## src/rtl/norm_shift_pipe.sv

```systemverilog
// Pipelined mantissa normaliser: one binary-search shift stage per shamt bit, largest first.
// Elastic valid/ready pipeline with bubble collapse, sync flush and sideband tag pass-through.
module norm_shift_pipe #(
  parameter  int unsigned WIDTH = 24,
  parameter  int unsigned TAGW  = 8,
  localparam int unsigned SHW   = $clog2(WIDTH)
) (
  input  logic             clk,
  input  logic             clrn,
  input  logic             flush,
  input  logic             in_valid,
  output logic             in_ready,
  input  logic [WIDTH-1:0] a,
  input  logic             even_mode,
  input  logic [TAGW-1:0]  tag_in,
  output logic             out_valid,
  input  logic             out_ready,
  output logic [WIDTH-1:0] b,
  output logic [SHW-1:0]   shamt,
  output logic             zero,
  output logic [TAGW-1:0]  tag_out
);

  logic [SHW-1:0]   stg_vld;
  logic [WIDTH-1:0] stg_dat [SHW];
  logic [SHW-1:0]   stg_sha [SHW];
  logic [SHW-1:0]   stg_zro;
  logic [TAGW-1:0]  stg_tag [SHW];
  logic [SHW-2:0]   stg_evn;
  logic [SHW-1:0]   rdy;
  logic             in_fire;

  // A stage can take new data unless it and every stage downstream of it is full and the consumer stalls.
  for (genvar p = 0; p < SHW; p++) begin : g_rdy
    assign rdy[p] = out_ready | ~(&stg_vld[SHW-1:p]);
  end

  assign in_ready = rdy[0] & ~flush;
  assign in_fire  = in_valid & in_ready;

  for (genvar p = 0; p < SHW; p++) begin : g_stage
    localparam int unsigned K  = SHW - 1 - p;
    localparam int unsigned SH = 2 ** K;

    logic             s_vld;
    logic [WIDTH-1:0] s_dat;
    logic [SHW-1:0]   s_sha;
    logic             s_zro;
    logic             s_evn;
    logic [TAGW-1:0]  s_tag;

    logic             vld_q, vld_d;
    logic [WIDTH-1:0] dat_q, dat_d;
    logic [SHW-1:0]   sha_q, sha_d;
    logic             zro_q;
    logic [TAGW-1:0]  tag_q;
    logic             ld;
    logic             do_shift;

    if (p == 0) begin : g_src_in
      assign s_vld = in_fire;
      assign s_dat = a;
      assign s_sha = '0;
      assign s_zro = (a == '0);
      assign s_evn = even_mode;
      assign s_tag = tag_in;
    end else begin : g_src_prev
      assign s_vld = stg_vld[p-1];
      assign s_dat = stg_dat[p-1];
      assign s_sha = stg_sha[p-1];
      assign s_zro = stg_zro[p-1];
      assign s_evn = stg_evn[p-1];
      assign s_tag = stg_tag[p-1];
    end

    assign ld = rdy[p] & s_vld;

    // Shift by 2^K when the top 2^K bits are clear; the 1-bit stage is skipped on the even (sqrt) path.
    always_comb begin
      vld_d    = vld_q;
      dat_d    = dat_q;
      sha_d    = sha_q;
      do_shift = (s_dat[WIDTH-1 -: SH] == '0);
      if (K == 0 && s_evn) do_shift = 1'b0;
      if (flush)       vld_d = 1'b0;
      else if (rdy[p]) vld_d = s_vld;
      if (ld) begin
        dat_d = do_shift ? (s_dat << SH) : s_dat;
        sha_d = s_sha | (do_shift ? SHW'(SH) : '0);
      end
    end

    always_ff @(posedge clk or negedge clrn) begin
      if (!clrn) begin
        vld_q <= 1'b0;
        dat_q <= '0;
        sha_q <= '0;
        zro_q <= 1'b0;
        tag_q <= '0;
      end else begin
        vld_q <= vld_d;
        dat_q <= dat_d;
        sha_q <= sha_d;
        if (ld) begin
          zro_q <= s_zro;
          tag_q <= s_tag;
        end
      end
    end

    // The mode bit is only consumed by the final 1-bit stage, so the last stage does not keep it.
    if (p < SHW - 1) begin : g_evn
      logic evn_q;
      always_ff @(posedge clk or negedge clrn) begin
        if (!clrn)   evn_q <= 1'b0;
        else if (ld) evn_q <= s_evn;
      end
      assign stg_evn[p] = evn_q;
    end

    assign stg_vld[p] = vld_q;
    assign stg_dat[p] = dat_q;
    assign stg_sha[p] = sha_q;
    assign stg_zro[p] = zro_q;
    assign stg_tag[p] = tag_q;
  end

  assign out_valid = stg_vld[SHW-1];
  assign b         = stg_dat[SHW-1];
  assign shamt     = stg_sha[SHW-1];
  assign zero      = stg_zro[SHW-1];
  assign tag_out   = stg_tag[SHW-1];

endmodule

```

## config.mk

```make
export PLATFORM = asap7
export DESIGN_NAME = norm_shift_pipe
export DESIGN_NICKNAME = d
export VERILOG_FILES = /design/src/rtl/norm_shift_pipe.sv
export SDC_FILE = /design/constraint.sdc
export NUM_CORES = 1
export LEC_CHECK = 0
export ABC_CLOCK_PERIOD_IN_PS = 271
export BUFFER_PORTS_ARGS = -buffer_cell BUFx2_ASAP7_75t_R
export CAP_MARGIN = 5
export CORE_MARGIN = 1.5
export CORE_UTILIZATION = 40
export CORNER = BC
export DETAILED_ROUTE_END_ITERATION = 8
export GPL_ROUTABILITY_DRIVEN = 0
export PLACE_DENSITY = 0.56
export RECOVER_POWER = 25
export SLEW_MARGIN = 40
export SYNTH_ARGS = -nofsm -noshare
export SYNTH_HDL_FRONTEND = slang
export SYNTH_SLANG_ARGS = --single-unit
```

## constraint.sdc

```tcl
# times in ps, capacitances in fF
create_clock -name clk -period 271 [get_ports clk]
set_input_delay 27.1 -clock clk [delete_from_list [all_inputs] [get_ports clk]]
set_output_delay 27.1 -clock clk [all_outputs]
set_load 2 [all_outputs]
```

# Word-level counts from Yosys, hierarchy flattened
# Index checks and enable logic that the tools add are counted.
dict set report totals {
  reg_bits 199
  inputBits 38
  word_cells 87
}
dict set report op_classes {
  n_mux 21
  n_bitwise 23
  n_reduce_logical 14
}
# op count
set op_table {}
lappend op_table {{2-to-1 mux 24 bit} 5}
lappend op_table {{logical NOT 24 bit} 1}
lappend op_table {{logical NOT 16 bit} 1}
lappend op_table {{2-to-1 mux 1 bit} 12}
lappend op_table {{nonzero test 2 bit} 5}
lappend op_table {{logical NOT 8 bit} 1}
lappend op_table {{bitwise AND 1 bit} 7}
lappend op_table {{NOT 1 bit} 7}
lappend op_table {{2-to-1 mux 5 bit} 1}
lappend op_table {{bitwise OR 1 bit} 5}
lappend op_table {{bitwise OR 5 x 1 -> 5 bit} 1}
lappend op_table {{bitwise OR 5 x 2 -> 5 bit} 1}
lappend op_table {{bitwise OR 5 x 3 -> 5 bit} 1}
lappend op_table {{bitwise OR 5 x 4 -> 5 bit} 1}
lappend op_table {{AND reduction 5 bit} 1}
lappend op_table {{logical NOT 4 bit} 1}
lappend op_table {{2-to-1 mux 4 bit} 1}
lappend op_table {{AND reduction 4 bit} 1}
lappend op_table {{2-to-1 mux 3 bit} 1}
lappend op_table {{AND reduction 3 bit} 1}
lappend op_table {{logical NOT 2 bit} 1}
lappend op_table {{2-to-1 mux 2 bit} 1}
lappend op_table {{AND reduction 2 bit} 1}

# Logic depth before layout (Yosys ltp)
# Gate-level depths: netlist (run 1).
dict set report depth {
  ltp_word 7
  depth_mapped 7
}

# Worst setup path before layout (run 1)
# OpenSTA, ideal clock, no wires.
dict set report synth_path {
  kind {flip-flop to flip-flop}
  from {register g_stage[3].vld_q}
  to {register g_stage[0].dat_q[22]}
  arrival_time_ps 179.6
  required_ps 255.6
  path_slack_ps 76.0
  stages_incl_launch_ff 8
  n_path_buf 3
  period_less_slack_ps 195.0
  path_cell_list {DFFASRHQNx1 -> OR5x1 -> BUFx3 -> OA211x2 -> BUFx6f -> BUFx12f -> AND2x2 -> AOI22x1}
}
dict set report synth_between {
  elab_chain_len 6
}
# item line
set synth_rtl {}
lappend synth_rtl {{start, declared} 52} ;# logic vld_q, vld_d;
lappend synth_rtl {{start signal, assigned} 101} ;# vld_q <= vld_d;
lappend synth_rtl {{AND reduction 5 bit *} 35} ;# assign rdy[p] = out_ready | ~(&stg_vld[SHW-1:p]);
lappend synth_rtl {{NOT 1 bit *} 35}
lappend synth_rtl {{bitwise OR 1 bit *} 35}
lappend synth_rtl {{bitwise AND 1 bit} 38} ;# assign in_ready = rdy[0] & ~flush;
lappend synth_rtl {{bitwise AND 1 bit} 39} ;# assign in_fire = in_valid & in_ready;
lappend synth_rtl {{bitwise AND 1 bit *} 76} ;# assign ld = rdy[p] & s_vld;
lappend synth_rtl {{end signal, assigned} 102} ;# dat_q <= dat_d;
lappend synth_rtl {{end, declared} 53} ;# logic [WIDTH-1:0] dat_q, dat_d;
# Mark *: on every way between the ends. The rest lies on a longest branch, timed or not.
# A chain may end at the register's enable or synchronous reset.

# Worst setup path in the final report (run 1)
dict set report layout_path {
  from {register g_stage[3].vld_q}
  to {output port in_ready}
}
dict set report layout_between {
  elab_chain_len 4
}
# item line
set layout_rtl {}
lappend layout_rtl {{AND reduction 5 bit} 35}
lappend layout_rtl {{NOT 1 bit} 35}
lappend layout_rtl {{bitwise OR 1 bit} 35}
lappend layout_rtl {{bitwise AND 1 bit} 38}
lappend layout_rtl {{end, declared} 12} ;# output logic in_ready,
# No other way between the ends.

==> results of run 1 <==
-- critical path, delay by kind of cell, from the launching register on --
kind	cells	cell delay, ps
and+or+nand+nor	3	72
DFF	1	53
buffers and inverters	1	16
-- worst max-delay path by stage --
stage	start	slack (ps)	to	cells after the start
2_1_floorplan	g_stage[3].vld_q$_DFFE_PN0P_	76	g_stage[0].dat_q[22]$_DFFE_PN0P_	7
3_3_place_gp	g_stage[3].vld_q$_DFFE_PN0P_	53	g_stage[1].dat_q[16]$_DFFE_PN0P_	5
3_5_place_dp	g_stage[3].vld_q$_DFFE_PN0P_	49	g_stage[1].dat_q[17]$_DFFE_PN0P_	5
4_1_cts	g_stage[3].vld_q$_DFFE_PN0P_	34	in_ready	4
5_1_grt	g_stage[3].vld_q$_DFFE_PN0P_	24	in_ready	4
6_report	g_stage[3].vld_q$_DFFE_PN0P_	38	in_ready	4
-- layout by cell type (no fill, tap or decap), types with 5 or more instances in the layout --
cell         netlist  routed
BUFx10             0      16
OR2x2             14      14
BUFx2             43     181
NOR2x1            21      21
AO22x2             8       8
INVx5              0       5
BUFx3              5      15
INVx1            127     127
AO21x1            90      90
DFFASRHQNx1      189     189
AOI21x1           55      55
AOI22x1            8       8
OR3x1             22      22
TIEHIx1            1     189
NAND2x1           68      68
AOI211x1           8       8
OAI21x1           12      12
OA21x2            17      17
AND2x2            16      16
OA211x2           74      74
AND3x1            48      48
-- registers in the layout, indices dropped and copies added (netlist names) --
| signal | count |
|---|---|
| zero | 1 |
| tag_out | 8 |
| g_stage.tag_q | 32 |
| b | 24 |
| g_stage.vld_q | 4 |
| shamt | 5 |
| g_stage.sha_q | 10 |
| g_stage.g_evn.evn_q | 4 |
| g_stage.dat_q | 96 |
| out_valid | 1 |
| g_stage.zro_q | 4 |
-- cells in the mapped netlist --
library cell	number
DFFASRHQNx1	189
INVx1	127
AO21x1	90
OA211x2	74
NAND2x1	68
AOI21x1	55
AND3x1	48
BUFx2	43
OR3x1	22
NOR2x1	21
OA21x2	17
AND2x2	16
OR2x2	14
OAI21x1	12
AO22x2	8
AOI211x1	8
AOI22x1	8
BUFx3	5
BUFx6f	4
OR4x1	4
OR5x1	4
AND4x1	3
BUFx12f	1
BUFx4f	1
NAND3x1	1
TIEHIx1	1
-- metrics by stage --
stage	hold slack (ps)	instances	utilization [%]	setup WS, ps	total power, mW
2_1_floorplan	10.20	1032	-	76.00	1.799
3_3_place_gp	38.48	1208	45.29	52.69	1.955
3_5_place_dp	38.23	1208	45.29	49.33	1.960
4_1_cts	0.1060	1334	49.00	33.52	2.825
5_1_grt	0.5793	1338	49.02	24.03	2.903
6_report	2.597	1338	49.02	38.02	2.805
-- layout make-up --
type	count	area, um2
timing repair buffer	197	14.73
inverter	127	5.555
fill	1745	162.9
multi-input combinational	473	47.66
clock inverter	11	1.006
tie	189	8.267
sequential	189	71.65
tap	132	3.849
clock buffer	20	3.907
-- per-layer routing --
metal  up-vias  global-route usage [%]
M1        3338                       -
M2        4813                   16.94
M3         278                   13.47
M4          44                   1.884
M5           0                   1.496
M6           0                       0
M7           -                       0
-- power groups by stage --
stage | clock network [mW] | logic (mW) | registers, mW
floorplan | 0 | 0.464 | 1.33
global placement | 0 | 0.599 | 1.36
detailed placement | 0 | 0.603 | 1.36
CTS | 0.847 | 0.643 | 1.34
global route | 0.875 | 0.681 | 1.35
finish | 0.836 | 0.636 | 1.33
-- cells by family (layout without fill, tap and decap cells) --
logic type / count (synthesis) / after routing / synth area share (%)
AO/OA/AOI/OAI: 272 / 272 / 23.01
other: 1 / 189 / 0.03379
AND/OR/NAND/NOR: 201 / 201 / 13.81
buffers and inverters: 181 / 355 / 7.795
flip-flops: 189 / 189 / 55.35
-- repair_timing --
item,4_1_cts,5_1_grt
hold endpoints to repair,92,4
hold buffers,95,4
setup buffers,0,0
==> impl_metrics.py, run 1 <==
metrics = {
    "run_status": {
        "status": "finished, final reports clean",
    },
    "timing": {
        "slew_violations": 0,
        "hold_viol": 0,
        "skew_ps": 5.138,
        "tns_ps": 0,
        "rsz0062_at_grt": "false",
        "fin_crit_sh_pct": 85.97,
        "tightest_slew_ps": 134.6,
        "fin_crit_ps": 233.0,
        "max_freq_ghz": 4.292,
        "slew_headroom_pct": 57.93,
        "setup_viol": 0,
    },
    "placement": {
        "portBuffers": 77,
        "dpl_cell_area_um2": 144.7,
        "place_hpwl_mm": 1.752,
    },
    "worst_hold_path": {
        "holdPathEnd": "g_stage[0].dat_q[18]$_DFFE_PN0P_",
        "min_from": "a[18]",
        "hold_depth": 5,
        "min_path_type": "in2reg",
    },
    "critical_path": {
        "worstPathCellList": "OR5x1 -> NOR2x1 -> NOR2x1 -> BUFx2",
        "cp_data_required_time_ps": 244,
        "path_common_cell": "NOR2x1",
        "end_kind": "primary output",
        "r2r-start": "g_stage[3].vld_q$_DFFE_PN0P_",
        "crit_path_max_fanout": 5,
        "timing.rr.end": "g_stage[0].dat_q[8]$_DFFE_PN0P_",
        "worstSetupPathType": "reg2out",
        "r2r_slack_ps": 40,
        "cp-start-kind": "flop",
        "r2r_cells": 6,
        "slowest_delay_ps": 53,
        "arrival_ps": 206,
        "critPathSlowestCell": "DFFASRHQNx1",
    },
    "floorplan": {
        "pin_count": 78,
        "die-width_um": 20.99,
        "dieArea_um2": 440.5,
        "rows": 66,
        "core_area_um2": 319.5,
        "die_h_um": 20.99,
        "start_util_pct": 40.52,
    },
    "synthesis": {
        "yosysSeqAreaShare_pct": 55.35,
        "syn-cell-area_um2": 129.4,
        "synth_top_cell_by_area": "DFFASRHQNx1",
        "ys_types": 26,
        "synth.avg_cell_area_um2": 0.1534,
        "ys_top_cells_by_area": "DFFASRHQNx1 55%, OA211x2 6.7%, AO21x1 6.1%, AOI21x1 5.0%, NAND2x1 4.6%",
        "synth_top_cell_area_share_pct": 55.35,
        "synthCells": 844,
        "yosys_warnings": 1,
        "synth-seq-cells": 189,
    },
    "routing": {
        "highest_layer": "M5",
        "routed_wl_mm": 2.404,
        "antenna_left": 0,
        "drtIter0Drc": 137,
        "drc": 0,
        "wl_m4_um": 134,
        "wl_m3_mm": 1.166,
        "avgRoutedWirePerCell_um": 1.797,
        "wl_m2_mm": 1.061,
        "viasPerCell": 6.333,
        "first_pass_iters": 4,
        "dr_total_vias": 8473,
    },
    "clocking": {
        "numCtsBuffers": 17,
        "clk_path_buf_depth": 2,
        "cts.clk_slew.worst_paths_ps": 15,
        "cts.sinks": 189,
        "htree_levels": 4,
        "root_buffer": "BUFx4",
        "cts.repair.resized": 0,
        "cts_tree": "done",
        "clock_latency_ps": 65,
    },
    "power_and_ir_drop": {
        "power.switching_mw": 0.8846,
        "ir_drop_v": 0.005231,
        "leakage_nw": 73.82,
        "power_density_nw_per_um2": 17910,
        "p_clk_share_pct": 29.8,
        "p_int_mw": 1.921,
        "switching_share_pct": 31.53,
        "pwr-share-comb_pct": 22.7,
        "sequentialPowerShare_pct": 47.5,
    },
    "flow_run": {
        "drv_cap": 0,
    },
    "cells_and_area": {
        "antenna_cells": 0,
        "drive_above_1_share_pct": 29.60,
        "nNetsFinal": 1232,
        "final_area_um2": 156.6,
        "area_growth_pct": 21.00,
    },
    "global_route": {
        "grt_max_degree": 42,
        "grt_util_all_layers_pct": 6.885,
        "overflow": 0,
        "grt_pass1_vias": 7789,
        "grt_pass1_wl_mm": 3.954,
    },
}
Power figures use the tool's default switching activity.
==> inputs of run 2 (changes only) <==
- REMOVE_ABC_BUFFERS: default -> 1
==> run 2 against run 1 <==
Fmax down 8.9%. Highest routed layer unchanged. Clock power up 4.3%. Critical path depth unchanged. Combinational power about the same. Non-clock buffer count up 6. Routed wire length down 2.1%.
==> impl_metrics.py, run 2 (same netlist as run 1, synthesis figures left out) <==
metrics = {
    "run_status": {
        "status": "finished, final reports clean",
    },
    "critical_path": {
        "arrival_ps": 229,
        "cp-start-kind": "flop",
        "worstSetupPathType": "reg2out",
        "cp_data_required_time_ps": 244,
        "crit_path_max_fanout": 9,
        "end_kind": "primary output",
    },
    "floorplan": {
        "pin_count": 78,
        "die_h_um": 20.99,
        "die-width_um": 20.99,
        "dieArea_um2": 440.5,
        "start_util_pct": 40.52,
        "core_area_um2": 319.5,
        "rows": 66,
    },
    "power_and_ir_drop": {
        "leakage_nw": 74.42,
        "power_density_nw_per_um2": 17990,
        "ir_drop_v": 0.005701,
    },
    "routing": {
        "routed_wl_mm": 2.353,
        "antenna_left": 0,
        "drc": 0,
        "first_pass_iters": 4,
        "avgRoutedWirePerCell_um": 1.751,
        "drtIter0Drc": 284,
        "dr_total_vias": 8439,
        "viasPerCell": 6.279,
    },
    "cells_and_area": {
        "fin_util_pct": 49.44,
        "drive_above_1_share_pct": 29.95,
        "largest_register_ffs": 96,
        "antenna_cells": 0,
        "multiInputGateArea_um2": 47.66,
        "regMostFlops": "g_stage.dat_q",
        "layout_common_cells": "189 x DFFASRHQNx1, 189 x TIEHIx1, 185 x BUFx2",
        "final_area_um2": 158.0,
        "regArea_um2": 71.65,
        "nFillCells": 1746,
        "final_cells": 1344,
        "area_growth_pct": 22.03,
        "nNetsFinal": 1238,
    },
    "clocking": {
        "cts.clk_slew.worst_paths_ps": 15,
        "root_buffer": "BUFx4",
        "cts.sinks": 189,
        "clk_path_buf_depth": 2,
        "numCtsBuffers": 17,
        "clock_latency_ps": 65,
        "post_cts.repair.setup_buffers": 0,
        "cts_tree": "done",
        "cts.repair.resized": 0,
        "htree_levels": 4,
    },
    "timing": {
        "max_freq_ghz": 3.908,
        "rsz0062_at_grt": "false",
        "slew_violations": 0,
        "hold_viol": 0,
        "hold_ws_ps": 6.468,
        "tns_ps": 0,
        "fin_crit_sh_pct": 94.42,
        "fin_crit_ps": 255.9,
        "skew_ps": 5.278,
        "slew_headroom_pct": 53.33,
        "setup_viol": 0,
        "tightest_slew_ps": 149.4,
    },
    "global_route": {
        "grt_pass1_wl_mm": 3.849,
        "grt_max_degree": 44,
        "grt_util_all_layers_pct": 6.690,
        "overflow": 0,
        "grt_pass1_vias": 7637,
    },
    "placement": {
        "place_hpwl_mm": 1.737,
        "dp_cells": 1209,
        "portBuffers": 77,
        "dpl_cell_area_um2": 144.7,
    },
    "flow_run": {
        "drv_cap": 0,
    },
    "worst_hold_path": {
        "min_path_type": "in2reg",
    },
}
[run 2: cell types whose count changed in the layout (fill, tap and decap cells not counted), sizes merged]
| cell | previous run | this run |
|---|---|---|
| CKINVDC | 0 | 3 |
| INV | 138 | 135 |
| BUF | 217 | 223 |
[run 2: timing repair]
action,in CTS,in global routing
hold buffers,104,0
endpoints found under the setup margin,0,0
endpoints found under the hold margin,91,0
[run 2: layout make-up]
| cell class | instances | share of cell area [%] |
|---|---|---|
| clock inverters | 11 | 1.098 |
| repair buffers | 203 | 9.609 |
| flip-flops and latches | 189 | 45.36 |
| multi-input cells | 473 | 30.17 |
| clock buffers | 20 | 2.575 |
| tie cells | 189 | 5.234 |
| inverters | 127 | 3.517 |
| well taps | 132 | 2.437 |
[run 2: worst max-delay path: stages, from the launching register on]
cell	delay, ps
DFFASRHQNx1	54
OR5x1	58
NOR2x1	22
NOR2x1	11
BUFx2	17
[run 2: path summary, 6_finish.rpt]
kind	startpoint	endpoint	slack (ps)	cells past startpoint
setup / recovery	g_stage[3].vld_q$_DFFE_PN0P_	in_ready	15	4
hold reg to reg	b[0]$_DFFE_PN0P_	b[0]$_DFFE_PN0P_	38	1
max in group asynchronous	clrn	g_stage[1].dat_q[15]$_DFFE_PN0P_	156	5
hold / removal	a[5]	g_stage[0].zro_q$_DFFE_PN0P_	6	5
setup reg to reg	g_stage[3].vld_q$_DFFE_PN0P_	g_stage[0].dat_q[9]$_DFFE_PN0P_	30	6
min in group asynchronous	clrn	g_stage[3].dat_q[1]$_DFFE_PN0P_	24	4
[run 2: power by group]
group | switching [mW] | leakage, nW | total, mW | internal (mW)
clock | 0.418 | 4.81 | 0.872 | 0.454
sequential | 0.154 | 21.9 | 1.33 | 1.18
combinational | 0.321 | 47.7 | 0.638 | 0.316
[run 2: per-layer routing]
metal	wire [um]	track usage [%]
M4	130	1.742
M6	0	0
M5	40	1.524
M2	1043	16.53
M7	0	0
M3	1139	13.04
[run 2: metrics by stage]
| stage | power (mW) | setup WS [ps] |
|---|---|---|
| after detailed placement | 1.957 | 38.91 |
| after global placement | 1.949 | 41.27 |
| after floorplan | 1.789 | -18.70 |
| final | 2.841 | 15.13 |
| after global routing | 2.943 | 3.132 |
| after CTS | 2.866 | 13.53 |
==> inputs of run 3 (changes only) <==
- CORE_UTILIZATION: 40 -> 35
- PLACE_DENSITY: 0.56 -> 0.5
==> run 3 against run 2 <==
Global-route usage fell by 0.50 points. Fmax rose by 1.2%. Clock-buffer cell count fell by 2. Clock skew rose by 0.55 ps. First-iteration DRC count fell by 40%. Routed wire length rose by 6.1%.
==> impl_metrics.py, run 3 (same netlist as run 1, synthesis figures left out) <==
metrics = {
    "clocking": {
        "clock_latency_ps": 66,
        "root_buffer": "BUFx4",
        "numCtsBuffers": 17,
        "cts.sinks": 189,
        "htree_levels": 4,
        "hold_buffers": 102,
        "cts.clk_slew.worst_paths_ps": 14,
        "cts_tree": "done",
        "clk_path_buf_depth": 2,
        "cts.repair.resized": 0,
        "post_cts.repair.setup_buffers": 0,
    },
    "critical_path": {
        "crit_path_max_fanout": 15,
        "worstPathCellList": "OR5x1 -> BUFx3 -> NOR2x1 -> NOR2x1 -> BUFx2",
        "cp_data_required_time_ps": 244,
        "worstSetupPathType": "reg2out",
        "critPathSlowestCell": "DFFASRHQNx1",
        "cp_top_family": "simple AND/OR/NAND/NOR gates",
        "cp-start-kind": "flop",
        "end_kind": "primary output",
        "r2r_slack_ps": 41,
        "slowest_delay_ps": 53,
        "arrival_ps": 226,
        "path_buf_inv": 2,
        "path_common_cell": "NOR2x1",
    },
    "floorplan": {
        "rows": 70,
        "core_area_um2": 362.3,
        "die-width_um": 22.23,
        "pin_count": 78,
        "start_util_pct": 35.73,
        "dieArea_um2": 494.2,
        "die_h_um": 22.23,
    },
    "routing": {
        "drtIter0Drc": 171,
        "avgRoutedWirePerCell_um": 1.852,
        "antenna_left": 0,
        "drc": 0,
        "viasPerCell": 6.338,
        "routed_wl_mm": 2.496,
        "first_pass_iters": 4,
        "dr_total_vias": 8543,
    },
    "cells_and_area": {
        "area_growth_pct": 21.55,
        "largest_register_ffs": 96,
        "drive_above_1_share_pct": 29.72,
        "layout_common_cells": "189 x DFFASRHQNx1, 189 x TIEHIx1, 182 x BUFx2",
        "final_area_um2": 157.3,
        "final_cells": 1348,
        "regMostFlops": "g_stage.dat_q",
        "multiInputGateArea_um2": 47.66,
        "nNetsFinal": 1233,
        "regArea_um2": 71.65,
        "fin_util_pct": 43.42,
        "nFillCells": 1958,
        "antenna_cells": 0,
    },
    "global_route": {
        "overflow": 0,
        "grt_pass1_vias": 7753,
        "grt_util_all_layers_pct": 6.193,
        "grt_pass1_wl_mm": 4.046,
        "grt_max_degree": 62,
    },
    "timing": {
        "tightest_slew_ps": 225.5,
        "fin_crit_ps": 252.8,
        "slew_headroom_pct": 29.54,
        "setup_viol": 0,
        "rsz0062_at_grt": "false",
        "skew_ps": 5.830,
        "fin_crit_sh_pct": 93.27,
        "setup_slack_ps": 18.24,
        "hold_viol": 0,
        "tns_ps": 0,
        "max_freq_ghz": 3.956,
        "slew_violations": 0,
    },
    "placement": {
        "portBuffers": 77,
        "post-place-ws_ps": 44.45,
        "place_hpwl_mm": 1.800,
        "dp_cells": 1213,
        "dpl_cell_area_um2": 145.1,
    },
    "flow_run": {
        "drv_cap": 0,
    },
    "power_and_ir_drop": {
        "power_density_nw_per_um2": 17760,
        "pwr-share-comb_pct": 22.8,
        "leakage_nw": 73.79,
        "ir_drop_v": 0.005470,
        "sequentialPowerShare_pct": 47.7,
        "power.switching_mw": 0.9002,
        "p_clk_share_pct": 29.5,
        "p_int_mw": 1.894,
        "switching_share_pct": 32.22,
    },
    "run_status": {
        "status": "finished, final reports clean",
    },
    "worst_hold_path": {
        "min_path_type": "in2reg",
    },
}
## run 3: final cells by class
cell class	count	share of cell area (%)
Multi-Input combinational cell	473	30.29
Tie cell	189	5.254
Sequential cell	189	45.54
Timing Repair Buffer	198	9.443
Clock buffer	18	2.252
Inverter	127	3.531
Clock inverter	14	1.094
Tap cell	140	2.595
## run 3: stage by stage
step	hold WS, ps	power, mW
2_1_floorplan	10.20	1.789
3_3_place_gp	38.71	1.957
3_5_place_dp	38.54	1.962
4_1_cts	0.09194	2.826
5_1_grt	1.585	2.900
6_report	6.375	2.794
## run 3: path summary, 6_finish.rpt
check,end,startpoint,cells past startpoint
min in group asynchronous,g_stage[0].tag_q[1]$_DFFE_PN0P_,clrn,4
setup / recovery,in_ready,g_stage[3].vld_q$_DFFE_PN0P_,5
setup reg to reg,g_stage[0].dat_q[7]$_DFFE_PN0P_,g_stage[3].vld_q$_DFFE_PN0P_,6
hold / removal,g_stage[0].zro_q$_DFFE_PN0P_,a[5],5
hold reg to reg,g_stage[2].dat_q[2]$_DFFE_PN0P_,g_stage[2].dat_q[2]$_DFFE_PN0P_,1
max in group asynchronous,b[19]$_DFFE_PN0P_,clrn,4
## run 3: per-layer routing
| metal | up-vias | global-route usage, % | wire length, um | share of wire (%) |
|---|---|---|---|---|
| M7 | - | 0 | 0 | 0 |
| M6 | 0 | 0 | 0 | 0 |
| M5 | 0 | 1.642 | 52 | 2.1 |
| M4 | 52 | 1.741 | 132 | 5.3 |
| M3 | 261 | 11.63 | 1187 | 48 |
| M2 | 4889 | 15.43 | 1123 | 45 |
| M1 | 3341 | - | - | - |
## run 3: worst min-delay path, delay by kind of cell
| family | cells | cell delay (ps) |
|---|---|---|
| AOI/OAI and AO/OA | 1 | 7 |
| buffers and inverters | 2 | 23 |
| and+or+nand+nor | 2 | 26 |
## run 3: power groups by stage
stage | Combinational, mW | Sequential [mW] | Clock (mW)
final | 0.638 | 1.33 | 0.824
after detailed placement | 0.606 | 1.36 | 0
after floorplan | 0.455 | 1.33 | 0
after CTS | 0.649 | 1.33 | 0.842
after global routing | 0.682 | 1.35 | 0.870
after global placement | 0.601 | 1.36 | 0
